$ cat src/rtl/spi_master_arbiter.sv
// spi_master_arbiter: round-robin sharing of one spi_master_driver among
// NUM_REQ requesters. A grant is held until the granted requester's last
// byte completes. For each byte the arbiter sequences the driver's
// start/ready handshake and returns the received byte.
// Optional build macro SPI_ARB_TIMEOUT_EN adds a per-byte watchdog with a
// sticky err_o. When the macro is undefined, err_o is tied to 0.
module spi_master_arbiter #(
  parameter int unsigned NUM_REQ        = 4,
  parameter int unsigned TIMEOUT_CYCLES = 4096
) (
  input  logic                 clk_i,
  input  logic                 rst_i,
  input  logic [NUM_REQ-1:0]   req_bi,
  input  logic [NUM_REQ-1:0]   last_bi,
  input  logic [8*NUM_REQ-1:0] tx_data_bi,
  output logic [NUM_REQ-1:0]   gnt_bo,
  output logic                 byte_ack_o,
  output logic                 rx_valid_o,
  output logic [7:0]           rx_data_bo,
  output logic                 busy_o,
  output logic                 err_o,
  output logic                 m_start_o,
  output logic [7:0]           m_data_bo,
  input  logic                 m_ready_i,
  input  logic [7:0]           m_data_bi
);

  localparam int unsigned IDX_W = (NUM_REQ > 1) ? $clog2(NUM_REQ) : 1;

  typedef enum logic [2:0] {
    IDLE,
    START,
    WAIT_ACK,
    WAIT_DONE,
    NEXT
  } state_t;

  state_t             state_q, state_d;
  logic [NUM_REQ-1:0] gnt_q, gnt_d;
  logic [IDX_W-1:0]   idx_q, idx_d;
  logic [IDX_W-1:0]   ptr_q, ptr_d;
  logic [7:0]         data_q, data_d;
  logic               last_q, last_d;
  logic               rx_valid_q, rx_valid_d;
  logic [7:0]         rx_data_q, rx_data_d;

  logic [7:0]         tx_arr [NUM_REQ];
  logic               pick_found;
  logic [IDX_W-1:0]   pick_idx;
  logic [IDX_W-1:0]   rr_cand;
  logic [IDX_W-1:0]   ptr_after;

`ifdef SPI_ARB_TIMEOUT_EN
  localparam int unsigned CNT_W = $clog2(TIMEOUT_CYCLES + 1);
  logic [CNT_W-1:0] cnt_q, cnt_d;
  logic             err_q, err_d;
`endif

  // Unflatten the per-requester TX bytes.
  for (genvar g = 0; g < NUM_REQ; g++) begin : g_tx
    assign tx_arr[g] = tx_data_bi[8*g +: 8];
  end

  // Pick the first request at or after the pointer, with wrap-around.
  always_comb begin
    pick_found = 1'b0;
    pick_idx   = '0;
    rr_cand    = '0;
    for (int unsigned i = 0; i < NUM_REQ; i++) begin
      rr_cand = IDX_W'((32'(ptr_q) + i) % NUM_REQ);
      if (!pick_found && req_bi[rr_cand]) begin
        pick_found = 1'b1;
        pick_idx   = rr_cand;
      end
    end
  end

  // The pointer moves to the requester after the one being released.
  always_comb begin
    ptr_after = (idx_q == IDX_W'(NUM_REQ - 1)) ? '0 : idx_q + IDX_W'(1);
  end

  // Next-state logic and register updates for the arbiter FSM.
  always_comb begin
    state_d    = state_q;
    gnt_d      = gnt_q;
    idx_d      = idx_q;
    ptr_d      = ptr_q;
    data_d     = data_q;
    last_d     = last_q;
    rx_valid_d = 1'b0;
    rx_data_d  = rx_data_q;
`ifdef SPI_ARB_TIMEOUT_EN
    cnt_d      = cnt_q;
    err_d      = err_q;
`endif
    unique case (state_q)
      IDLE: begin
        // m_ready_i must be high before granting. This also covers the
        // wait for the driver to recover after a watchdog abort.
        if (pick_found && m_ready_i) begin
          gnt_d   = NUM_REQ'(1) << pick_idx;
          idx_d   = pick_idx;
          data_d  = tx_arr[pick_idx];
          state_d = START;
        end
      end
      START: begin
        last_d  = last_bi[idx_q];
        state_d = WAIT_ACK;
      end
      WAIT_ACK: begin
        if (!m_ready_i) begin
          state_d = WAIT_DONE;
        end
      end
      WAIT_DONE: begin
        if (m_ready_i) begin
          rx_data_d  = m_data_bi;
          rx_valid_d = 1'b1;
          state_d    = NEXT;
        end
      end
      NEXT: begin
        if (!last_q && req_bi[idx_q]) begin
          data_d  = tx_arr[idx_q];
          state_d = START;
        end else begin
          gnt_d   = '0;
          ptr_d   = ptr_after;
          state_d = IDLE;
        end
      end
      default: begin
        state_d = IDLE;
      end
    endcase
`ifdef SPI_ARB_TIMEOUT_EN
    // The watchdog only fires on a cycle where the handshake made no
    // progress. A byte completing on the limit cycle therefore still counts.
    if (state_q == START) begin
      cnt_d = '0;
    end else if (state_q == WAIT_ACK || state_q == WAIT_DONE) begin
      if (state_d == state_q && cnt_q == CNT_W'(TIMEOUT_CYCLES - 1)) begin
        err_d   = 1'b1;
        gnt_d   = '0;
        ptr_d   = ptr_after;
        state_d = IDLE;
      end else begin
        cnt_d = cnt_q + CNT_W'(1);
      end
    end
`endif
  end

  // State and datapath registers.
  always_ff @(posedge clk_i or negedge rst_i) begin
    if (!rst_i) begin
      state_q    <= IDLE;
      gnt_q      <= '0;
      idx_q      <= '0;
      ptr_q      <= '0;
      data_q     <= '0;
      last_q     <= 1'b0;
      rx_valid_q <= 1'b0;
      rx_data_q  <= '0;
`ifdef SPI_ARB_TIMEOUT_EN
      cnt_q      <= '0;
      err_q      <= 1'b0;
`endif
    end else begin
      state_q    <= state_d;
      gnt_q      <= gnt_d;
      idx_q      <= idx_d;
      ptr_q      <= ptr_d;
      data_q     <= data_d;
      last_q     <= last_d;
      rx_valid_q <= rx_valid_d;
      rx_data_q  <= rx_data_d;
`ifdef SPI_ARB_TIMEOUT_EN
      cnt_q      <= cnt_d;
      err_q      <= err_d;
`endif
    end
  end

  assign gnt_bo     = gnt_q;
  assign byte_ack_o = (state_q == START);
  assign m_start_o  = (state_q == START);
  assign m_data_bo  = data_q;
  assign rx_valid_o = rx_valid_q;
  assign rx_data_bo = rx_data_q;
  assign busy_o     = (state_q != IDLE);
`ifdef SPI_ARB_TIMEOUT_EN
  assign err_o      = err_q;
`else
  assign err_o      = 1'b0;
`endif

endmodule

$ cat config.mk
export PLATFORM = ihp-sg13g2
export DESIGN_NAME = spi_master_arbiter
export DESIGN_NICKNAME = d
export VERILOG_FILES = /design/src/rtl/spi_master_arbiter.sv
export SDC_FILE = /design/constraint.sdc
export NUM_CORES = 1
export LEC_CHECK = 0
export CAP_MARGIN = 25
export CORE_UTILIZATION = 35
export DETAILED_ROUTE_END_ITERATION = 8
export DONT_BUFFER_PORTS = 1
export GPL_ROUTABILITY_DRIVEN = 0
export PLACE_DENSITY_LB_ADDON = 0.05
export SLEW_MARGIN = 20
export SYNTH_ARGS = -nofsm -noshare
export SYNTH_HDL_FRONTEND = slang
export SYNTH_SLANG_ARGS = --single-unit
$ cat constraint.sdc
create_clock -name clk_i -period 1.15 [get_ports clk_i]
set_input_delay 0.115 -clock clk_i [delete_from_list [all_inputs] [get_ports clk_i]]
set_output_delay 0.115 -clock clk_i [all_outputs]
set_load 0.05 [all_outputs]
$ cat ihp-sg13g2_excerpts/config.mk
# Excerpt of ihp-sg13g2/config.mk
# The design's config.mk overrides what is set with ?=.
export DONT_USE_CELLS += \
sg13g2_lgcp_1 \
sg13g2_sighold \
sg13g2_slgcp_1 \
sg13g2_dfrbp_2
export CORE_MARGIN ?= 17.5
export PLACE_DENSITY ?= 0.65
export MIN_ROUTING_LAYER    ?= Metal2
export MAX_ROUTING_LAYER    ?= Metal5
$ cat ihp-sg13g2_excerpts/tech.lef
# Excerpt of ihp-sg13g2/lef/sg13g2_tech.lef
LAYER Metal1
  TYPE ROUTING ;
  DIRECTION HORIZONTAL ;
  PITCH 0.42 ;
  WIDTH 0.16 ;
END Metal1
LAYER Metal2
  TYPE ROUTING ;
  DIRECTION VERTICAL ;
  PITCH 0.48 ;
  WIDTH 0.20 ;
END Metal2
LAYER Metal3
  TYPE ROUTING ;
  DIRECTION HORIZONTAL ;
  PITCH 0.42 ;
  WIDTH 0.20 ;
END Metal3
LAYER Metal4
  TYPE ROUTING ;
  DIRECTION VERTICAL ;
  PITCH 0.48 ;
  WIDTH 0.20 ;
END Metal4
LAYER Metal5
  TYPE ROUTING ;
  DIRECTION HORIZONTAL ;
  PITCH 0.42 ;
  WIDTH 0.20 ;
END Metal5
# Excerpt of ihp-sg13g2/lef/sg13g2_stdcell.lef
SITE CoreSite
  CLASS CORE ;
  SIZE 0.48 BY 3.78 ;
END CoreSite
$ cat ihp-sg13g2_excerpts/setRC.tcl
# Excerpt of ihp-sg13g2/setRC.tcl
# Resistance in kohm and capacitance in pF, per um of wire. Final timing uses extracted values instead.
set_layer_rc -layer Metal2 -resistance 2.53519E-03 -capacitance 1.69121E-04
set_layer_rc -layer Metal3 -resistance 1.54329E-03 -capacitance 1.82832E-04
set_layer_rc -layer Metal4 -resistance 6.31424E-04 -capacitance 1.66454E-04
set_layer_rc -layer Metal5 -resistance 6.84051E-04 -capacitance 8.57431E-05
set_wire_rc -signal -resistance 2.07259E-03 -capacitance 1.73072E-04
set_wire_rc -clock -resistance 2.48603E-03 -capacitance 1.44812E-04
$ cat ihp-sg13g2_excerpts/cells.lib
/* Parts of the Liberty data used for synthesis and timing (excerpt, values as in the source). It
   holds, for a selection of cell families, the type with the most total area after synthesis (run
   1). Some cells of the worst setup path after synthesis (run 1) are included. Delay tables are
   given for some arcs of that path, cut to the rows and columns near its slews and loads. Of an
   arc's conditions, only those that set its delay on the path are kept. The other tables are
   samples, cut to their first index points. Other cells, attributes and tables are omitted. */
/* ihp-sg13g2/lib/sg13g2_stdcell_typ_1p20V_25C.lib */
library (sg13g2_stdcell_typ_1p20V_25C) {
  delay_model : table_lookup;
  capacitive_load_unit (1,pf);
  leakage_power_unit : "1pW";
  time_unit : "1ns";
  voltage_unit : "1V";
  nom_temperature : 25;
  nom_voltage : 1.2;
  operating_conditions (sg13g2_stdcell_typ_1p20V_25C) {
    process : 1;
    temperature : 25;
    voltage : 1.2;
  }
  power_lut_template (POWER_7x7ds1) {
    variable_1 : input_transition_time;
    variable_2 : total_output_net_capacitance;
  }
  lu_table_template (TIMING_DELAY_7x7ds1) {
    variable_1 : input_net_transition;
    variable_2 : total_output_net_capacitance;
  }
  power_lut_template (passive_POWER_7x1ds1) {
    variable_1 : input_transition_time;
  }
  cell (sg13g2_a22oi_1) {
    area : 10.8486;
    cell_leakage_power : 138.865;
    pin (Y) {
      direction : "output";
      function : "!((A1*A2)+(B1*B2))";
    }
    pin (A1) {
      direction : "input";
      capacitance : 0.00310361;
    }
    pin (A2) {
      direction : "input";
      capacitance : 0.00309569;
    }
    pin (B1) {
      direction : "input";
      capacitance : 0.00303787;
    }
    pin (B2) {
      direction : "input";
      capacitance : 0.00301539;
    }
  }
  cell (sg13g2_buf_2) {
    area : 9.072;
    pin (X) {
      direction : "output";
      function : "A";
      timing () {
        related_pin : "A";
        timing_sense : positive_unate;
        timing_type : combinational;
        cell_fall (TIMING_DELAY_7x7ds1) {
          index_1 ("0.0186, 0.0966");
          index_2 ("0.001, 0.0468");
          values ( \
            "0.0610477, 0.122568", \
            "0.0973287, 0.160149" \
          );
        }
      }
    }
    pin (A) {
      direction : "input";
      capacitance : 0.00261926;
    }
  }
  cell (sg13g2_dfrbpq_1) {
    area : 48.9888;
    cell_leakage_power : 510.516;
    pin (Q) {
      direction : "output";
      function : "IQ";
      timing () {
        related_pin : "CLK";
        timing_sense : non_unate;
        timing_type : rising_edge;
        cell_fall (TIMING_DELAY_7x7ds1) {
          index_1 ("0.0186, 0.0966");
          index_2 ("0.001, 0.0234");
          values ( \
            "0.154285, 0.209118", \
            "0.191894, 0.246853" \
          );
        }
      }
    }
    pin (CLK) {
      direction : "input";
      capacitance : 0.00276968;
      internal_power () {
        rise_power (passive_POWER_7x1ds1) {
          index_1 ("0.0186, 0.0966");
          values ( \
            "0.0110468, 0.0106605" \
          );
        }
      }
    }
    pin (D) {
      direction : "input";
      capacitance : 0.00141962;
    }
    pin (RESET_B) {
      direction : "input";
      capacitance : 0.00508666;
    }
    ff (IQ,IQN) {
      clear : "RESET_B'";
      clocked_on : "CLK";
      next_state : "D";
    }
  }
  cell (sg13g2_mux2_2) {
    area : 19.9584;
    pin (X) {
      direction : "output";
      function : "(!S*A0)+(S*A1)";
      timing () {
        related_pin : "S";
        timing_sense : positive_unate;
        timing_type : combinational;
        when : "(!A0 * A1)";
        cell_fall (TIMING_DELAY_7x7ds1) {
          index_1 ("0.0186, 0.0966, 0.174");
          index_2 ("0.001, 0.0468");
          values ( \
            "0.129359, 0.208098", \
            "0.16078, 0.239513", \
            "0.184982, 0.264767" \
          );
        }
      }
    }
    pin (A0) {
      direction : "input";
      capacitance : 0.00277208;
    }
    pin (A1) {
      direction : "input";
      capacitance : 0.00287527;
    }
    pin (S) {
      direction : "input";
      capacitance : 0.00504218;
    }
  }
  cell (sg13g2_mux4_1) {
    area : 38.1024;
    cell_leakage_power : 464.975;
    pin (X) {
      direction : "output";
      function : "(A0*(!S0*!S1))+(A1*(S0*!S1))+(A2*(!S0*S1))+(A3*(S0*S1))";
      internal_power () {
        related_pin : "S1";
        rise_power (POWER_7x7ds1) {
          index_1 ("0.0186, 0.0966, 0.174");
          index_2 ("0.001, 0.0234, 0.039");
          values ( \
            "0.00743647, 0.00773567, 0.00778137", \
            "0.00772987, 0.00809227, 0.00811607", \
            "0.00800182, 0.00827592, 0.00834792" \
          );
        }
      }
    }
    pin (A0) {
      direction : "input";
      capacitance : 0.0027824;
    }
    pin (A1) {
      direction : "input";
      capacitance : 0.00275974;
    }
    pin (A2) {
      direction : "input";
      capacitance : 0.00278105;
    }
    pin (A3) {
      direction : "input";
      capacitance : 0.00284281;
    }
    pin (S0) {
      direction : "input";
      capacitance : 0.00824878;
    }
    pin (S1) {
      direction : "input";
      capacitance : 0.00501805;
    }
  }
  cell (sg13g2_nand2_1) {
    area : 7.2576;
    cell_leakage_power : 81.2456;
    pin (Y) {
      direction : "output";
      function : "!(A*B)";
    }
    pin (A) {
      direction : "input";
      capacitance : 0.00288593;
    }
    pin (B) {
      direction : "input";
      capacitance : 0.00297812;
    }
  }
  cell (sg13g2_nor2_1) {
    area : 7.2576;
    pin (Y) {
      direction : "output";
      function : "!(A+B)";
      timing () {
        related_pin : "B";
        timing_sense : negative_unate;
        timing_type : combinational;
        cell_rise (TIMING_DELAY_7x7ds1) {
          index_1 ("0.0186, 0.0966");
          index_2 ("0.001, 0.0234");
          values ( \
            "0.0354437, 0.167884", \
            "0.0583183, 0.203188" \
          );
        }
      }
    }
    pin (A) {
      direction : "input";
      capacitance : 0.00304068;
    }
    pin (B) {
      direction : "input";
      capacitance : 0.00291906;
    }
  }
  cell (sg13g2_o21ai_1) {
    area : 9.072;
    cell_leakage_power : 126.64;
    pin (Y) {
      direction : "output";
      function : "!((A1+A2)*B1)";
    }
    pin (A1) {
      direction : "input";
      capacitance : 0.00337155;
    }
    pin (A2) {
      direction : "input";
      capacitance : 0.0033406;
    }
    pin (B1) {
      direction : "input";
      capacitance : 0.00320963;
    }
  }
  cell (sg13g2_or3_1) {
    area : 12.7008;
    pin (X) {
      direction : "output";
      function : "(A+B+C)";
      timing () {
        related_pin : "B";
        timing_sense : positive_unate;
        timing_type : combinational;
        cell_fall (TIMING_DELAY_7x7ds1) {
          index_1 ("0.0966, 0.174, 0.3294, 0.6408");
          index_2 ("0.001, 0.0234");
          values ( \
            "0.156272, 0.231527", \
            "0.177169, 0.254006", \
            "0.209146, 0.28931", \
            "0.253286, 0.340232" \
          );
        }
      }
    }
    pin (A) {
      direction : "input";
      capacitance : 0.00259423;
    }
    pin (B) {
      direction : "input";
      capacitance : 0.00252763;
    }
    pin (C) {
      direction : "input";
      capacitance : 0.00240308;
    }
  }
}
### Use of the excerpt's cells after synthesis (run 1)

Instances and area:

| cell type | number | total area (µm²) |
|---|---|---|
| dfrbpq_1 | 29 | 1420.7 |
| mux4_1 | 10 | 381.0 |
| o21ai_1 | 29 | 263.1 |
| a22oi_1 | 11 | 119.3 |
| nand2_1 | 14 | 101.6 |
| mux2_2 | 4 | 79.8 |
| nor2_1 | 8 | 58.1 |
| buf_2 | 2 | 18.1 |
| or3_1 | 1 | 12.7 |
| other types (19) | 74 | 831.0 |
| total | 182 | 3285.5 |

### Worst setup path after synthesis (run 1), arc by arc

No wires, ideal clock.

| start of the path | value |
|---|---|
| path type | reg-to-reg |
| clock arrival at the launching flip-flop | 0.0000 ns |

Arcs:

| cell type | timing arc | edge in and out | slew at the input (ns) | output load (pF) | cell delay (ns) | arrival at the output (ns) |
|---|---|---|---|---|---|---|
| dfrbpq_1 | CLK to Q | rise to fall | 0.0000 | 0.0112 | 0.1703 | 0.1703 |
| nor2_1 | B to Y | fall to rise | 0.0437 | 0.0118 | 0.1089 | 0.2791 |
| nand2b_1 | B to Y | rise to fall | 0.1175 | 0.0525 | 0.2977 | 0.5768 |
| or3_1 | B to X | fall to fall | 0.3050 | 0.0106 | 0.2383 | 0.8152 |
| buf_2 | A to X | fall to fall | 0.0620 | 0.0346 | 0.1269 | 0.9420 |
| mux2_2 | S to X | fall to fall | 0.0650 | 0.0014 | 0.1488 | 1.0908 |

| end of the path | value |
|---|---|
| data arrival time | 1.0908 ns |
| required time | 1.0258 ns |
| slack | -0.0651 ns |

==> results.json, run 1 <==
{
  "rsz0062_at_grt": "yes",
  "place_hpwl_um": 5964,
  "finalCritPeriodShare_pct": 103.8,
  "r2r_setup_slack_ps": -40,
  "critPathLaunch": "ptr_q[1]",
  "viasPerCell": 6.645,
  "critPathKind": "flip-flop to flip-flop",
  "violations": "setup timing",
  "hold_class": "input port to flip-flop",
  "drt_pass1_iterations": 4,
  "path_clk_slew_ps": 40,
  "fin_crit_ps": 1194,
  "arrival_ps": 1290,
  "die_width_um": 131.9,
  "nNetsFinal": 267,
  "clk_latency_ps": 220,
  "post_drt_wl_per_cell_um": 36.07,
  "synthDistinctLibCells": 28,
  "htreeDepth": 3,
  "status": "complete, but fails checks",
  "ctsLongestPathBuffers": 2,
  "rows": 25,
  "ys_warn_count": 1,
  "fin_cells": 217,
  "endpoint_kind": "flip-flop",
  "syn_to_final_growth_pct": 13.20,
  "ff_latch_area_um2": 1424,
  "report.final.slew_viol_count": 0,
  "tritoncts": "built",
  "yosys.area.top_type_share_pct": 43.24,
  "synthTopCellsByArea": "dfrbpq_1 43%, mux4_1 12%, o21ai_1 8.0%, mux2_1 7.7%, a22oi_1 3.6%",
  "crit_fanout": 7,
  "taps": 0,
  "fmax_mhz": 837.6,
  "vias": 1442,
  "multi_input_area_um2": 1698,
  "tightestPinTransition_ps": 266.4,
  "grt_pass1_wl_um": 11060,
  "cap_violations": 0,
  "place_inst": 196,
  "placeableCoreArea_um2": 9117,
  "track_usage_pct": 6.092,
  "wirelength_um": 7827,
  "io_buffers": 0,
  "cp.required_ps": 1240,
  "postSynthAreaPerCell_um2": 18.05,
  "grt_max_degree": 25,
  "die_h_um": 131.9,
  "dieArea_um2": 17400,
  "fin_skew_ps": 4.285,
  "max_slew_margin_pct": 89.38,
  "ios": 76,
  "antenna_found_initial": 0,
  "syn_area_um2": 3286,
  "synth_seq_area_share_pct": 43.24,
  "ff2ff_path_depth": 7,
  "ant_nets": 0,
  "worstReg2RegStart": "ptr_q[1]",
  "cts_root_buffer": "buf_4",
  "finalHoldViolCount": 0,
  "ir_drop_uv": 7594,
  "synth_nets": 233,
  "synth.ff_latch_count": 29,
  "grt.overflow.total": 0,
  "grt_pass1_vias": 1470,
  "yosys.area.top_type": "dfrbpq_1",
  "pwr_density_cell_nw_per_um2": 1336,
  "initialDrtViolationCount": 81,
  "cts_buffers": 9,
  "drv_fanout": 0,
  "setup_viol": 3,
  "hold_depth": 2,
  "p_leak_nw": 358.5,
  "setup_slack_ps": -43.82,
  "clkSinkCount": 29,
  "synthCells": 182,
  "cp-start-kind": "flip-flop",
  "drive_above_1_share_pct": 15.67,
  "drc_errors": 0,
  "crit_path_end": "m_data_bo[4]",
  "initial_core_util_pct": 36.04,
  "r2r-end": "m_data_bo[4]",
  "nFillCells": 567,
  "num_antenna_cells": 0,
  "pre_cts_ws_ps": -53.63
}
[registers in the layout (all words and copies together) (netlist names)]
signal      flops
rx_data_bo      8
last_q          1
state_q         3
ptr_q           2
idx_q           2
gnt_bo          4
m_data_bo       8
rx_valid_o      1
[cells in the final DEF (no fill, tap or decap), types with 6 or more instances in the layout]
| cell type | Yosys | routed |
|---|---|---|
| o21ai_1 | 29 | 29 |
| nor2_1 | 8 | 7 |
| buf_1 | 5 | 12 |
| a22oi_1 | 11 | 11 |
| nand2b_1 | 8 | 8 |
| buf_2 | 2 | 9 |
| dfrbpq_1 | 29 | 27 |
| and3_1 | 6 | 6 |
| inv_1 | 9 | 12 |
| mux2_1 | 14 | 14 |
| nand2_1 | 14 | 13 |
| dlygate4sd3_1 | 0 | 8 |
| mux4_1 | 10 | 10 |
| buf_4 | 2 | 11 |
[timing repair]
| action | 4_1_cts | 5_1_grt |
|---|---|---|
| hold buffers | 4 | 4 |
| pin swaps | 1 | 6 |
| setup buffers | 0 | 1 |
| resized for setup | 3 | 4 |
| endpoints found under the setup margin | 3 | 12 |
| hold endpoints to repair | 4 | 5 |
[synthesized netlist by cell type, drive strengths merged]
| cell | instances |
|---|---|
| a21oi | 5 |
| a221oi | 2 |
| a22oi | 11 |
| and2 | 3 |
| and3 | 6 |
| buf | 10 |
| dfrbpq | 29 |
| inv | 10 |
| mux2 | 18 |
| mux4 | 10 |
| nand2 | 15 |
| nand2b | 8 |
| nand3 | 5 |
| nor2 | 8 |
| nor2b | 3 |
| nor3 | 5 |
| nor4 | 1 |
| o21ai | 29 |
| or2 | 1 |
| or3 | 1 |
| tielo | 1 |
| xor2 | 1 |
[where the power goes]
group | internal (mW) | switching, mW
sequential | 2.02 | 0.770
combinational | 0.914 | 0.734
clock | 0.293 | 0.243
total | 3.22 | 1.75
[routing by layer]
metal   routed length, um  GRT usage [%]  up-vias
Metal1                  -              -      768
Metal3               3583          9.980       23
Metal5                  0              0        -
Metal2               4132          14.99      651
Metal4                111              0        0
[metrics by stage]
stage | total power [mW] | TNS [ps] | util [%] | hold WS [ps] | instance area (um2)
CTS | 4.983 | -91.51 | 39.82 | 3.450 | 3631
floorplan | 4.000 | 0 | - | 212.0 | 3295
global placement | 4.364 | -27.55 | 37.29 | 224.9 | 3400
global route | 5.224 | -315.2 | 40.80 | 0.3507 | 3720
detailed placement | 4.386 | -148.8 | 37.29 | 228.5 | 3400
finish | 4.971 | -98.54 | 40.80 | 21.65 | 3720
[cell type report]
type                    instances  area share [%]
flip-flops and latches         29           38.29
inverters                      10           1.805
repair buffers                 33           10.10
clock buffers                   9           3.512
multi-input cells             132           45.66
clock inverters                 3          0.4390
tie cells                       1          0.1951
[worst max-delay path: stages (launching register included)]
cell and delay [ps]:
dfrbpq_2 220, inv_8 30, mux2_1 150, a221oi_1 150, buf_4 170, mux2_2 190
o21ai_1 100, o21ai_1 80
[worst min path at each step]
stage	start	to	slack, ps
global placement	rst_i	gnt_bo[1]	220
detailed placement	rst_i	gnt_bo[2]	230
floorplan	rst_i	gnt_bo[0]	210
finish	m_ready_i	state_q[2]	20
CTS	rst_i	last_q	3
global route	m_ready_i	state_q[0]	0.4
[kinds of logic (layout without fill, tap and decap cells)]
group / after synthesis / count (layout) / synth area share [%]
xor+xnor: 1 / 1 / 0.4418
mux: 28 / 28 / 21.76
buf+inv: 20 / 55 / 5.302
simple gates: 56 / 56 / 15.13
flops: 29 / 29 / 43.24
compound gates: 47 / 47 / 13.90
other cells: 1 / 1 / 0.2209
(Power assumes the default switching activity.)
==> run 2: changes to the inputs <==
Settings changed: BUFFER_PORTS_ARGS set to -buffer_cell sg13g2_buf_2, CORE_MARGIN set to 25, DONT_BUFFER_PORTS 1 to unset.
==> run 2 against run 1 <==
  * The run still ends with setup timing unresolved
  * Largest cell class unchanged
  * Register-to-register slack improved by 20 ps
  * Hold slack improved by 63 ps
  * Non-clock buffer count increased by 75
  * Power increased by 7.1%
  * Die area increased by 24%
  * Cell area increased by 17%
  * Worst setup slack improved by 20 ps
  * Global-route usage decreased by 0.62 points
  * Highest routed layer unchanged
  * First-iteration DRC count decreased by 2.5%
  * Final cell count increased by 35%
  * Clock power increased by 2%
  * Fmax increased by 1.7%
==> results.json, run 2 (synthesis results as in run 1) <==
{
  "status": "complete, but fails checks",
  "violations": "setup timing",
  "setup-tns-final_ps": -40.02,
  "wirelength_um": 8495,
  "min_from": "m_data_bi[3]",
  "path_clk_slew_ps": 40,
  "hold_end": "rx_data_bo[3]",
  "power.switching_mw": 1.870,
  "r2r-end": "m_data_bo[6]",
  "r2r_setup_slack_ps": -20,
  "ctsLongestPathBuffers": 2,
  "power_frac_comb_pct": 48.6,
  "grt_max_degree": 9,
  "track_usage_pct": 5.474,
  "initial_core_util_pct": 36.22,
  "die_width_um": 146.9,
  "cap_violations": 0,
  "place_hpwl_um": 6952,
  "critPathKind": "flip-flop to flip-flop",
  "rsz0062_at_grt": "yes",
  "grt_pass1_vias": 1854,
  "hold_depth": 2,
  "slowest_stage": "dfrbpq_2",
  "drv_fanout": 0,
  "io_buffers": 74,
  "num_antenna_cells": 0,
  "dr_wl_metal4_um": 179,
  "rows": 25,
  "placeableCoreArea_um2": 9072,
  "p_leak_nw": 315.5,
  "cp.required_ps": 1250,
  "clock_power_share_pct": 10.3,
  "power_mw": 5.326,
  "cts_root_buffer": "buf_4",
  "cts_buffers": 9,
  "die_h_um": 146.9,
  "nNetsFinal": 342,
  "worstReg2RegStart": "ptr_q[1]",
  "seq_power_share_pct": 41.1,
  "fin_skew_ps": 4.335,
  "finalHoldViolCount": 0,
  "netSwitchingFraction_pct": 35.11,
  "endpoint_kind": "flip-flop",
  "internal_power_mw": 3.456,
  "syn_to_final_growth_pct": 31.97,
  "grt_pass1_wl_um": 12720,
  "crit_path_max_incr_delay_ps": 220,
  "viasPerCell": 6.007,
  "hold_class": "input port to flip-flop",
  "taps": 0,
  "post_drt_wl_per_cell_um": 29.09,
  "ant_nets": 0,
  "dieArea_um2": 21580,
  "final_cell_mix": "85 x buf_2, 29 x o21ai_1, 27 x dfrbpq_1",
  "setup_slack_ps": -24.19,
  "layout_commonest_cell": "buf_2",
  "dr_wl_metal3_um": 3444,
  "setup_viol": 3,
  "ir_drop_uv": 7544,
  "tritoncts": "built",
  "drc_errors": 0,
  "clk_latency_ps": 220,
  "antenna_found_initial": 0,
  "cts_hold_buf": 0,
  "ff2ff_path_depth": 7,
  "drt_pass1_iterations": 4,
  "cp-start-kind": "flip-flop",
  "path_common_cell": "o21ai_1",
  "pwr_density_cell_nw_per_um2": 1228,
  "crit_fanout": 7,
  "arrival_ps": 1280,
  "initialDrtViolationCount": 79,
  "fmax_mhz": 851.7,
  "fin_crit_ps": 1174,
  "finalCritPeriodShare_pct": 102.1,
  "worstPathCellList": "inv_8 > mux2_1 > a221oi_1 > buf_4 > mux2_2 > o21ai_1 > o21ai_1",
  "max_slew_margin_pct": 90.84,
  "drive_above_1_share_pct": 38.36,
  "top_layer_used": "Metal4",
  "htreeDepth": 3,
  "grt.overflow.total": 0,
  "ios": 76,
  "wl_metal2_um": 4872,
  "clkSinkCount": 29,
  "tightestPinTransition_ps": 229.8,
  "report.final.slew_viol_count": 0,
  "vias": 1754
}
run 2: changes by cell type in the layout (fill, tap and decap cells not counted):
cell	change
dlygate4sd3_1	-8
nor2_1	-1
nor2b_2	+1
buf_1	+7
nor2_2	+1
nor2b_1	-1
buf_2	+76
run 2: area by class of cell:
cell class,count,area [um2]
Fill cell,572,4736
Multi-Input combinational cell,132,1706
Sequential cell,29,1424
Timing Repair Buffer,108,985.2
Clock buffer,9,130.6
Inverter,10,67.13
Clock inverter,3,16.33
Tie cell,1,7.258
run 2: worst max path at each step:
stage / startpoint / end / slack, ps
after floorplan: ptr_q[1] / m_data_bo[6] / 1
after global placement: ptr_q[1] / m_data_bo[6] / -20
after detailed placement: ptr_q[1] / m_data_bo[6] / -40
after CTS: ptr_q[1] / m_data_bo[6] / -10
after global routing: ptr_q[1] / m_data_bo[4] / -70
final: ptr_q[1] / m_data_bo[6] / -20
run 2: power groups by stage:
stage / combinational (mW) / clock, mW / sequential [mW]
global route: 2.79 / 0.622 / 2.23
global placement: 2.56 / 0 / 2.19
finish: 2.59 / 0.549 / 2.19
detailed placement: 2.55 / 0 / 2.19
CTS: 2.59 / 0.565 / 2.19
floorplan: 1.27 / 0 / 2.73
run 2: metal layers:
layer	vias to the layer above	track usage, %
Metal3	35	8.240
Metal5	-	0
Metal4	0	0
Metal2	801	14.38
Metal1	918	-
run 2: metrics by stage:
step,instance area (um2),worst slack (ps),util (%),cells,hold WS (ps)
2_1_floorplan,3295,1.185,-,182,212.0
6_report,4336,-24.19,47.80,292,84.36
5_1_grt,4336,-68.75,47.80,292,65.15
4_1_cts,4291,-11.49,47.30,289,78.69
3_3_place_gp,4128,-17.85,45.50,277,275.2
3_5_place_dp,4128,-40.75,45.50,277,276.1
run 2: what timing repair did:
action,4_1_cts,5_1_grt
hold endpoints to repair,0,0
pin swaps,2,6
endpoints found under the setup margin,3,10
setup buffers,0,3
resized for setup,2,8
run 2: worst max-delay path, delay by kind of cell (launching register included):
family | cells | cell delay (ps)
AOI/OAI and AO/OA | 3 | 310
muxes | 2 | 330
DFF | 1 | 220
buffers and inverters | 2 | 190
